--- config.mk ---
export PLATFORM = asap7
export DESIGN_NAME = fifo_write_arbiter
export DESIGN_NICKNAME = d
export VERILOG_FILES = /design/src/rtl/fifo_write_arbiter_pkg.sv /design/src/rtl/rr_pick.sv /design/src/rtl/fifo_write_arbiter.sv
export SDC_FILE = /design/constraint.sdc
export NUM_CORES = 1
export LEC_CHECK = 0
export BUFFER_PORTS_ARGS = -buffer_cell BUFx2_ASAP7_75t_R
export CORE_MARGIN = 1.5
export CORE_UTILIZATION = 43
export CORNER = WC
export CTS_CLUSTER_SIZE = 25
export DETAILED_ROUTE_END_ITERATION = 10
export GPL_TIMING_DRIVEN = 0
export PLACE_DENSITY = 0.86
export SKIP_CTS_REPAIR_TIMING = 1
export SYNTH_ARGS = -nofsm -noshare
export SYNTH_HDL_FRONTEND = slang
export SYNTH_HIERARCHICAL = 1
export SYNTH_MINIMUM_KEEP_SIZE = 0
export SYNTH_SLANG_ARGS = --single-unit
--- constraint.sdc ---
# times in ps, capacitances in fF
create_clock -name clk -period 455 [get_ports clk]
set_clock_uncertainty 10 [all_clocks]
set_input_delay 91 -clock clk [delete_from_list [all_inputs] [get_ports clk]]
set_output_delay 91 -clock clk [all_outputs]
set_load 3 [all_outputs]
--- src/rtl/fifo_write_arbiter_pkg.sv ---
// Shared defaults, FSM encodings and helpers for the FIFO write-port arbiter.
// Imported by the top level and by the round-robin picker.
package fifo_write_arbiter_pkg;

  localparam int DATA_WIDTH_DEF = 8;
  localparam int N_REQ_DEF      = 4;
  localparam int MAX_BURST_DEF  = 8;

  // Two-state arbiter encodings, kept as plain constants for legacy users.
  localparam logic [0:0] ARB_IDLE  = 1'b0;
  localparam logic [0:0] ARB_GRANT = 1'b1;

  // Wraps a requester index into 0..n-1.
  function automatic int rr_wrap(input int idx, input int n);
    return idx % n;
  endfunction

endpackage

--- src/rtl/rr_pick.sv ---
// Combinational round-robin picker: rotate the request vector so the search
// starts just above the last winner, find the first set bit, then un-rotate.
module rr_pick
  import fifo_write_arbiter_pkg::*;
#(
  parameter int N_REQ    = N_REQ_DEF,
  parameter int ID_WIDTH = $clog2(N_REQ)
) (
  input  logic [N_REQ-1:0]    req,
  input  logic [ID_WIDTH-1:0] last,
  output logic                any,
  output logic [ID_WIDTH-1:0] idx
);

  logic [N_REQ-1:0] rot;
  int               start;
  int               off;
  logic             found;

  always_comb begin
    start = rr_wrap(int'(last) + 1, N_REQ);
    rot   = '0;
    for (int k = 0; k < N_REQ; k++) begin
      rot[k] = req[ID_WIDTH'(rr_wrap(start + k, N_REQ))];
    end
    found = 1'b0;
    off   = 0;
    for (int k = 0; k < N_REQ; k++) begin
      if (rot[k] && !found) begin
        found = 1'b1;
        off   = k;
      end
    end
    any = |req;
    idx = ID_WIDTH'(rr_wrap(start + off, N_REQ));
  end

endmodule

--- src/rtl/fifo_write_arbiter.sv ---
// Shares the FIFO write port among N_REQ requesters: round-robin choice in
// IDLE, grant locked to one requester until its packet ends or MAX_BURST beats.
module fifo_write_arbiter
  import fifo_write_arbiter_pkg::*;
#(
  parameter int DATA_WIDTH = DATA_WIDTH_DEF,
  parameter int N_REQ      = N_REQ_DEF,
  parameter int MAX_BURST  = MAX_BURST_DEF,
  parameter int ID_WIDTH   = $clog2(N_REQ),
  parameter int CNT_WIDTH  = $clog2(MAX_BURST + 1)
) (
  input  logic                        clk,
  input  logic                        reset_n,
  input  logic [N_REQ-1:0]            req_valid,
  input  logic [N_REQ-1:0]            req_last,
  input  logic [N_REQ*DATA_WIDTH-1:0] req_data,
  output logic [N_REQ-1:0]            req_ready,
  output logic                        wr_valid,
  output logic [DATA_WIDTH-1:0]       wr_data,
  input  logic                        wr_full,
  output logic [ID_WIDTH-1:0]         grant_id,
  output logic                        busy,
  output logic [0:0]                  dbg_state,
  output logic [CNT_WIDTH-1:0]        dbg_beat_cnt
);

  // Handshakes: a requester beat moves when req_valid[i] & req_ready[i]; a
  // FIFO write happens when wr_valid & !wr_full. valid never waits on ready,
  // and ready is only ever high for the granted requester.

  logic [0:0]           state;
  logic [CNT_WIDTH-1:0] beat_cnt;
  logic                 pick_any;
  logic [ID_WIDTH-1:0]  pick_id;
  logic                 gnt_valid;
  logic                 gnt_last;
  logic                 accept;
  logic                 release_beat;

  rr_pick #(
    .N_REQ    (N_REQ),
    .ID_WIDTH (ID_WIDTH)
  ) u_pick (
    .req  (req_valid),
    .last (grant_id),
    .any  (pick_any),
    .idx  (pick_id)
  );

  always_comb begin
    gnt_valid = req_valid[grant_id];
    gnt_last  = req_last[grant_id];
    wr_valid  = 1'b0;
    wr_data   = '0;
    req_ready = '0;
    if (state == ARB_GRANT) begin
      wr_valid            = gnt_valid;
      req_ready[grant_id] = gnt_valid & ~wr_full;
      for (int i = 0; i < N_REQ; i++) begin
        if (ID_WIDTH'(i) == grant_id) begin
          wr_data = req_data[i*DATA_WIDTH +: DATA_WIDTH];
        end
      end
    end
  end

  assign accept       = wr_valid & ~wr_full;
  // Release on end of packet or on the beat that fills the burst allowance.
  assign release_beat = gnt_last | (beat_cnt == CNT_WIDTH'(MAX_BURST - 1));

  always_ff @(posedge clk or negedge reset_n) begin
    if (!reset_n) begin
      state    <= ARB_IDLE;
      grant_id <= ID_WIDTH'(N_REQ - 1);
      beat_cnt <= '0;
    end else begin
      case (state)
        ARB_IDLE: begin
          if (pick_any) begin
            grant_id <= pick_id;
            beat_cnt <= '0;
            state    <= ARB_GRANT;
          end
        end
        ARB_GRANT: begin
          if (accept) begin
            beat_cnt <= beat_cnt + CNT_WIDTH'(1);
            if (release_beat) begin
              state <= ARB_IDLE;
            end
          end
        end
        default: state <= ARB_IDLE;
      endcase
    end
  end

  assign busy         = (state == ARB_GRANT);
  assign dbg_state    = state;
  assign dbg_beat_cnt = beat_cnt;

endmodule

# [Yosys cells after proc, flatten, opt, wreduce, memory -nomap -nowiden]
# Index checks and enable logic that the tools add are counted.
[classes] n_addsub=6 n_mul=0 n_div=0 n_lt_le_gt_ge=6 n_eq_ne=6 n_shift=0 n_mux=38 n_bitwise=6 n_reduce_logical=11
[ops] op="two-way mux 8 bit" count=5
[ops] op="two-way mux 1 bit" count=19
[ops] op="less-than comparator 2 x 4 -> 1 bit, second input constant" count=4
[ops] op="binary-select mux 1 bit (select 2 bit)" count=6
[ops] op="two-way mux 4 bit" count=3
[ops] op="case mux 4 bit (2 select lines)" count=1
[ops] op="adder 2 x 1 -> 2 bit, second input constant" count=2
[ops] op="adder 2 bit, second input constant" count=2
[ops] op="adder 4 x 1 -> 4 bit, second input constant" count=1
[ops] op="bitwise AND 4 bit" count=1
[ops] op="equality test 2 bit, first input constant" count=2
[ops] op="equality test 4 x 3 -> 1 bit, second input constant" count=1
[ops] op="logical AND 1 bit" count=4
[ops] op="two-way mux 2 bit" count=2
[ops] op="AND reduction 2 bit" count=2
[ops] op="OR reduction 4 bit" count=1
[ops] op="logical NOT 1 bit" count=3
[ops] op="less-than comparator 2 x 3 -> 1 bit, second input constant" count=1
[ops] op="adder 2 bit" count=1
[ops] op="bitwise AND 1 bit" count=2
[ops] op="demux 1 bit (select 2 bit)" count=1
[ops] op="equality test 1 x 2 -> 1 bit, first input constant" count=1
[ops] op="greater-or-equal comparator 2 x 1 -> 1 bit, second input constant" count=1
[ops] op="logical NOT 2 bit" count=1
[ops] op="5 further kinds" count=6
[word_totals] ff_bits=7 latchBits=0 ramBits=0 mem_bits_ro=0 in_bits=43 output_inout_bits=21 wordCells=76 n_memories=0

# [Logic depth before layout (Yosys ltp)]
# Gate-level depths: netlist of the first run.
[depth] depth_word=15 mapped_depth=8 mapped_depth_nobuf=6

# [Modules after synthesis]
# The synthesis of the first run kept the hierarchy.
[by_module_without_submodules] mod="fifo_write_arbiter" n_inst=1 cells_per_inst=135 area_each_um2=14.944 seq_area_each_um2=2.654
[by_module_without_submodules] mod="rr_pick" n_inst=1 cells_per_inst=16 area_each_um2=1.691 seq_area_each_um2=0.000

# [Least setup slack after synthesis of the first run]
# OpenSTA, ideal clock, no wires.
[synth_path] kind="reg-to-output" from="register grant_id[0]" to="output wr_data[3]" t_arrival_ps=357.9 t_required_ps=354.0 setup_slack_ps=-3.9 path_stages_with_launch=7 path_buffers=3 cell_sequence="DFFASRHQNx1 -> BUFx3 -> BUFx3 -> AND2x2 -> AO21x1 -> OA211x2 -> BUFx2"
[synth_between] elab_chain_len=6 word_cells_on_any_way=9 classes_between="eq/ne: 3; mux: 5; reduce/logical: 1"
[synth_rtl] element="from (decl)" line="fifo_write_arbiter.sv:21" rtl="output logic [ID_WIDTH-1:0] grant_id,"
[synth_rtl] element="from (signal assigned)" line="fifo_write_arbiter.sv:74" rtl="grant_id <= ID_WIDTH'(N_REQ - 1);"
[synth_rtl] element="from (signal assigned)" line="fifo_write_arbiter.sv:80" rtl="grant_id <= pick_id;"
[synth_rtl] element="logical NOT 2 bit" line="fifo_write_arbiter.sv:60" rtl="if (ID_WIDTH'(i) == grant_id) begin"
[synth_rtl] element="two-way mux 8 bit (3 in a row)" line="fifo_write_arbiter.sv:60"
[synth_rtl] element="two-way mux 8 bit (*)" line="fifo_write_arbiter.sv:60"
[synth_rtl] element="two-way mux 8 bit (*)" line="fifo_write_arbiter.sv:56" rtl="if (state == ARB_GRANT) begin"
[synth_rtl] element="to (decl)" line="fifo_write_arbiter.sv:19" rtl="output logic [DATA_WIDTH-1:0] wr_data,"
# Every way passes the cells marked *; elsewhere a longest branch is shown, timed or not.

# [Worst setup path in the final report of the first run]
[layout_path] from="register grant_id[0]" to="output wr_data[4]"
# Same word-level chain as after synthesis.

==> summary.txt, run 1 <==
Die
  • Chip Height: 9.219 µm
  • Initial core utilization: 0.4549
  • Core area: 36.57 µm²
  • Rows: 22
  • Die W: ~9.2 µm
  • Die area: 84.99 µm²
  • I/O pins: 64

Timing
  • Period minus WS final: 507.8 ps
  • Final Hold Vio Count: 0
  • Setup ws final: -52.76 ps
  • Slew margin rel.: 0.7618
  • Worst slew pin tran: 76.22 ps
  • Unrepaired setup endpoints after global routing: yes
  • Setup_tns: -590.7 ps
  • Peak Freq: 1969 MHz
  • Crit share post-route: 1.116
  • Slew Viols, Final: 0
  • Finish-stage setup viols: 13

Drt
  • M4 Wirelength: ~56 µm
  • Post-Route WL: 505 µm
  • Starting DRT DRC Count: 20
  • TritonRoute pass-1 iters: 2
  • M3 WL: 243 µm
  • Vias: 1754
  • DRT antenna net count: 0
  • Avg WL per Cell: 1.823 µm
  • DRC Markers: 0
  • Routed length on M2: 168 µm
  • Drt via density: 6.332

Cells and area
  • Area Overhead vs Synth: 51.79%
  • N_diodes: 0
  • Fin nets: 277
  • Fillers: roughly 200
  • Multi-input gate area: around 12 µm²
  • Fraction of layout cells with a size suffix above 1: 0.6481
  • Register area: 2.654 µm²
  • Post-route insts no fill: 277

Worst setup path
  • Register-to-Register Path Depth: 9
  • Worst Setup Start Kind: flip-flop
  • Kind of critical path: reg2out
  • Crit path cell chain: BUFx6f, BUFx12f, AND2x2, AO21x1, OR2x2, OA211x2, BUFx6f
  • End of the critical path: wr_data[4]
  • R2r setup slk: about 7.9 ps
  • Crit path max-delay cell type: DFFASRHQNx1
  • Worst setup path start: grant_id[0]$_DFFE_PN1P_
  • Crit end category: primary output
  • FF-to-FF Start: grant_id[0]$_DFFE_PN1P_
  • Req. time, crit path: roughly 350 ps
  • Worst-path maximum fanout: 5
  • Crit-path most repeated cell: BUFx6f
  • Largest stage delay on the critical path: just under 100 ps
  • Crit path DAT: 407 ps
  • Reg2reg end: dbg_beat_cnt[0]$_DFFE_PN0P_

Logic synthesis
  • Dominant cell type by area after synthesis: DFFASRHQNx1
  • Yosys top cell area share: 0.1595
  • Cells after synthesis: 151
  • Synth Area per Inst: 0.1102 µm²
  • Largest cells by area after synthesis: DFFASRHQNx1 (16%), AND2x2 (13%), AO21x1 (11%)
  • Top FF cell, synth: DFFASRHQNx1
  • Seq/Total Area, Yosys: 0.1595
  • Number of synthesized register bits: 7
  • Synthesized area: 16.64 µm²
  • Top-count cell post-synth: AND2x2
  • Async S/R FF share, synth: 1.000
  • Netlist cell types: 31
  • Synth warn: 33
  • Synth cell count leaders: AND2x2 (24), AO21x1 (21), INVx1 (14)

CTS
  • Clock root buffer: BUFx2
  • Clock-pin slew on the worst setup and hold paths: 23 ps
  • CTS Buffer Depth: 2
  • CTS H-tree lvls: 1
  • CTS tree: built
  • TritonCTS buffer count: 3
  • Clock Latency Late Sink: 54 ps
  • Clock Sinks: 7

Status
  • Failing checks: negative setup slack
  • Status: finished, violations left

Power
  • PwrDens: roughly 13000 nW/µm²
  • P_int: between 150 and 200 µW
  • Comb power frac: 0.867
  • Seq pwr share: 0.097
  • Static Leakage: 0.2973 µW
  • Clock power frac: 0.036
  • NetSw: 135.0 µW
  • Peak supply drop: 3.349 mV
  • Switching share of total power: 0.4120

GRT
  • Total congestion overflow: 0
  • Gr usage total: 0.06277
  • Vias in the first global route: around 1600
  • First-pass GRT wire length: 709 µm
  • Largest net degree at the start of global routing: 16

Job
  • MaxCap Viol Count: 0

Placed design
  • Post-DP HPWL: approximately 360 µm
  • I/O Buffers: 63
  • Placed Cells: 264
  • Gpl congestion: 0.4830

Worst hold path
  • Worst hold path class: in2async
==> final cells by class <==
class,instances,area share
tap,44,0.05081
sequential,7,0.1051
clock buffer,4,0.01155
multi-input combinational,106,0.4596
timing repair buffer,80,0.2714
buffer,12,0.05658
inverter,17,0.03291
tie,7,0.01212
==> worst min-delay path by stage <==
stage,endpoint,slack (ps),cells after the start
4_1_cts,dbg_beat_cnt[1]$_DFFE_PN0P_,24,1
6_report,dbg_beat_cnt[2]$_DFFE_PN0P_,22,1
2_1_floorplan,grant_id[0]$_DFFE_PN1P_,38,0
5_1_grt,dbg_beat_cnt[0]$_DFFE_PN0P_,22,1
3_3_place_gp,dbg_beat_cnt[2]$_DFFE_PN0P_,84,1
3_5_place_dp,dbg_beat_cnt[2]$_DFFE_PN0P_,84,1
==> worst max-delay path: cells and delay by family (launching register included) <==
family | cells | cell delay (ps)
and+or+nand+nor | 2 | 63
DFF | 1 | 98
AOI/OAI and AO/OA | 2 | 88
buffers and inverters | 3 | 102
==> layer usage <==
metal,track usage,part of all wire,vias to the layer above
M1,-,-,681
M2,0.1239,0.33,894
M3,0.1212,0.48,142
M4,0.02220,0.11,37
M5,0.04014,0.073,0
M6,0,0,0
M7,0,0,-
==> registers in the layout, summed over array words and instances (netlist names) <==
register / count
grant_id: 2
dbg_beat_cnt: 4
busy: 1
==> per-stage QoR <==
step             util  power [µW]  setup slack (ps)  area (µm²)  hold WS (ps)
2_1_floorplan       -       221.9             1.127       16.99         38.16
3_3_place_gp   0.6252       269.8            -46.21       22.86         83.69
3_5_place_dp   0.6252       271.6            -48.40       22.86         83.85
4_1_cts        0.6332       283.9            -110.8       23.15         24.21
5_1_grt        0.6906       339.7            -65.94       25.25         22.22
6_report       0.6906       327.8            -52.76       25.25         22.31
==> cell usage in the layout, fill, tap and decap left out, types with 2 or more instances in the layout <==
cell type    count
AO32x1           3
INVx1           14
BUFx4f           2
OR3x1            4
OR4x1            4
BUFx6f          13
AO22x1           2
TIEHIx1          7
AND3x1           2
AND2x2          23
BUFx2           68
OA211x2         10
OR2x2            9
OR5x1            2
INVx2            2
AO221x1          2
AO21x1          21
BUFx12f          2
AO31x2           3
NOR2x1           6
DFFASRHQNx1      7
AO211x2          3
AOI211x1         2
BUFx3           11
==> kinds of logic (layout without fill, tap and decap cells) <==
group | count (synthesis) | count (layout) | share of synthesized area
simple gates | 54 | 54 | 0.2962
compound gates | 51 | 51 | 0.3883
buf+inv | 37 | 113 | 0.1437
flops | 7 | 7 | 0.1595
other cells | 1 | 7 | 0.002629
xor+xnor | 1 | 1 | 0.009641
==> power by group through the flow <==
stage | sequential (µW) | clock [µW] | combinational (µW)
after floorplan | 32.0 | 0 | 190
after global placement | 33.3 | 0 | 236
after detailed placement | 33.5 | 0 | 238
after CTS | 33.2 | 11.9 | 239
after global routing | 32.2 | 12.3 | 295
final | 31.8 | 11.9 | 284
No activity file was read; power rests on OpenSTA's default activity.
==> inputs of run 2 (changes only) <==
--- a/config.mk
+++ b/config.mk
@@ -11,7 +11,6 @@
 export CORNER = WC
 export CTS_CLUSTER_SIZE = 25
 export DETAILED_ROUTE_END_ITERATION = 10
-export GPL_TIMING_DRIVEN = 0
 export PLACE_DENSITY = 0.86
 export SKIP_CTS_REPAIR_TIMING = 1
 export SYNTH_ARGS = -nofsm -noshare
==> constraint.sdc (replaced) <==
# times in ps, capacitances in fF
create_clock -name clk -period 455 [get_ports clk]
set_clock_uncertainty 10 [all_clocks]
set_input_delay 22.75 -clock clk [delete_from_list [all_inputs] [get_ports clk]]
set_output_delay 22.75 -clock clk [all_outputs]
set_load 3 [all_outputs]
==> run 2 against run 1 <==
The run still ends with negative setup slack unresolved. Largest cell class unchanged. Highest routed layer unchanged. Critical endpoint is now wr_data[1]. Count of clock-buffer cells in the layout unchanged. Core utilization decreased by 4.5 points. Wire length decreased by 10%. Worst setup slack improved by 51 ps. Non-clock buffer count shrank 11. First-iteration DRC count grew 110%. Worst hold slack lost 0.88 ps. Critical path type unchanged. Clock power grew 4%. Fmax is 11% higher. Via count fell by 5.5%. Sequential cell count unchanged.
==> summary.txt, run 2 (synthesis results as in run 1) <==
Worst setup path
  • Crit path DAT: 424 ps (+17 ps)
  • Worst Setup Start Kind: flip-flop
  • Worst-path maximum fanout: 13 (+8)
  • Largest stage delay on the critical path: 130 ps (+32 ps)
  • Req. time, crit path: 422 ps (+68 ps)
  • Crit-path most repeated cell: BUFx6f
  • Register-to-Register Path Depth: 6 (-3)
  • Crit end category: primary output
  • Crit path max-delay cell type: DFFASRHQNx1
  • Kind of critical path: reg2out
  • Crit path cell chain: BUFx6f, AND2x2, AO21x1, OR2x2, OA211x2, BUFx6f

Timing
  • Unrepaired setup endpoints after global routing: yes
  • Period minus WS final: 456.3 ps (-51.41 ps)
  • Crit share post-route: 1.003 (-0.1130)
  • Final Hold Vio Count: 0 (unchanged)
  • Slew margin rel.: 0.5742 (-0.1877)
  • Slew Viols, Final: 0 (unchanged)
  • Hold slack: 21.44 ps (-0.8768 ps)
  • Peak Freq: 2191 MHz (+11%)
  • Worst slew pin tran: 136.3 ps (+60.05 ps)
  • Finish-stage setup viols: 4 (-9)
  • Setup ws final: -1.347 ps (+51.41 ps)

Die
  • Core area: 36.57 µm² (unchanged)
  • Chip Height: 9.219 µm (unchanged)
  • I/O pins: 64 (unchanged)
  • Initial core utilization: 0.4549 (unchanged)
  • Die W: 9.219 µm (unchanged)
  • Rows: 22 (unchanged)
  • Die area: 84.99 µm² (unchanged)

Power
  • Seq pwr share: 0.111 (+0.014)
  • Clock power frac: 0.043 (+0.007)
  • P_int: 164.1 µW (-15%)
  • Switching share of total power: 0.4324 (+0.02042)
  • PwrDens: 12270 nW/µm² (-5.4%)
  • Peak supply drop: 3.005 mV (-10%)
  • Static Leakage: 0.2606 µW (-12%)
  • NetSw: 125.2 µW (-7.3%)
  • Comb power frac: 0.846 (-0.021)

CTS
  • TritonCTS buffer count: 3 (unchanged)
  • Clock-pin slew on the worst setup and hold paths: 25 ps (+2 ps)
  • Clock Latency Late Sink: 55 ps (about the same)
  • Clock Sinks: 7 (unchanged)
  • CTS Buffer Depth: 2 (unchanged)
  • CTS H-tree lvls: 1 (unchanged)
  • CTS tree: built
  • Clock root buffer: BUFx2

Drt
  • Drt via density: 6.233 (-1.6%)
  • Avg WL per Cell: 1.703 µm (-6.6%)
  • Post-Route WL: 453 µm (-10%)
  • DRT antenna net count: 0 (unchanged)
  • Vias: 1658 (-5.5%)
  • TritonRoute pass-1 iters: 2 (unchanged)
  • DRC Markers: 0 (unchanged)
  • Starting DRT DRC Count: 43 (+110%)

Status
  • Failing checks: negative setup slack
  • Status: finished, violations left

Cells and area
  • Most frequent cells in the layout: BUFx2 (72), AND2x2 (23), AO21x1 (21)
  • Max reg flops: 4 (unchanged)
  • Area Overhead vs Synth: 41.80%
  • Fin nets: 266 (-4.0%)
  • Fraction of layout cells with a size suffix above 1: 0.6351 (-0.01293)
  • N_diodes: 0 (unchanged)
  • Most common cell after layout, fill and taps aside: BUFx2
  • Fin util: 0.6451 (-0.04545)

GRT
  • Gr usage total: 0.05832 (-0.004453)
  • Total congestion overflow: 0 (unchanged)
  • First-pass GRT wire length: 661 µm (-6.8%)
  • Largest net degree at the start of global routing: 18 (+2)
  • Vias in the first global route: 1525 (-4.0%)

Placed design
  • I/O Buffers: 63 (unchanged)
  • Post-DP HPWL: 349.2 µm (-4.2%)
  • Gpl congestion: 0.5011 (+3.7%)

Worst hold path
  • Worst hold path class: in2async

Job
  • MaxCap Viol Count: 0 (unchanged)
## run 2: power by group through the flow
stage	Sequential, µW	Combinational [µW]	Clock (µW)
4_1_cts	31.7	209	12.5
5_1_grt	32.6	255	13.3
3_3_place_gp	31.8	207	0
2_1_floorplan	32.0	187	0
3_5_place_dp	32.0	208	0
6_report	32.1	245	12.4
## run 2: per-stage QoR
| stage | setup WS (ps) | setup TNS, ps | area [µm²] | power (µW) | instances |
|---|---|---|---|---|---|
| 3_3_place_gp | 33.04 | 0 | 21.64 | 239.2 | 250 |
| 6_report | -1.347 | -4.112 | 23.59 | 289.5 | 266 |
| 2_1_floorplan | 27.09 | 0 | 16.90 | 218.6 | 157 |
| 3_5_place_dp | 29.89 | 0 | 21.64 | 240.4 | 250 |
| 5_1_grt | -12.85 | -106.9 | 23.59 | 301.1 | 266 |
| 4_1_cts | -35.55 | -406.2 | 21.93 | 253.0 | 254 |
## run 2: worst max-delay path: cells and delay by family (launching register included)
family | cells | cell delay, ps
compound gates | 2 | 87
buf+inv | 2 | 83
flops | 1 | 130
simple gates | 2 | 68
## run 2: path summary, 6_finish.rpt
kind                                          from                     endpoint  slack [ps]
setup / recovery           grant_id[0]$_DFFE_PN1P_                   wr_data[1]          -1
hold / removal                             reset_n  dbg_beat_cnt[3]$_DFFE_PN0P_          21
setup reg to reg           grant_id[0]$_DFFE_PN1P_  dbg_beat_cnt[3]$_DFFE_PN0P_          38
hold reg to reg                     busy$_DFF_PN0_               busy$_DFF_PN0_         119
max in group asynchronous                  reset_n      grant_id[0]$_DFFE_PN1P_         371
min in group clk                       req_last[3]               busy$_DFF_PN0_          35
## run 2: final cells by class
class                   count  area (µm²)
tie cells                   7      0.3062
fillers                   207       12.98
well taps                  44       1.283
clock buffers               4      0.2916
repair buffers             81       6.619
inverters                  17      0.8311
multi-input cells         106       11.61
flip-flops and latches      7       2.654
## run 2: per-layer routing
layer	vias to the layer above	global-route usage	wire length (µm)
M4	39	0.02267	53
M5	0	0.04356	44
M1	659	-	-
M2	822	0.1135	147
M6	0	0	0
M3	138	0.1079	207
M7	-	0	0
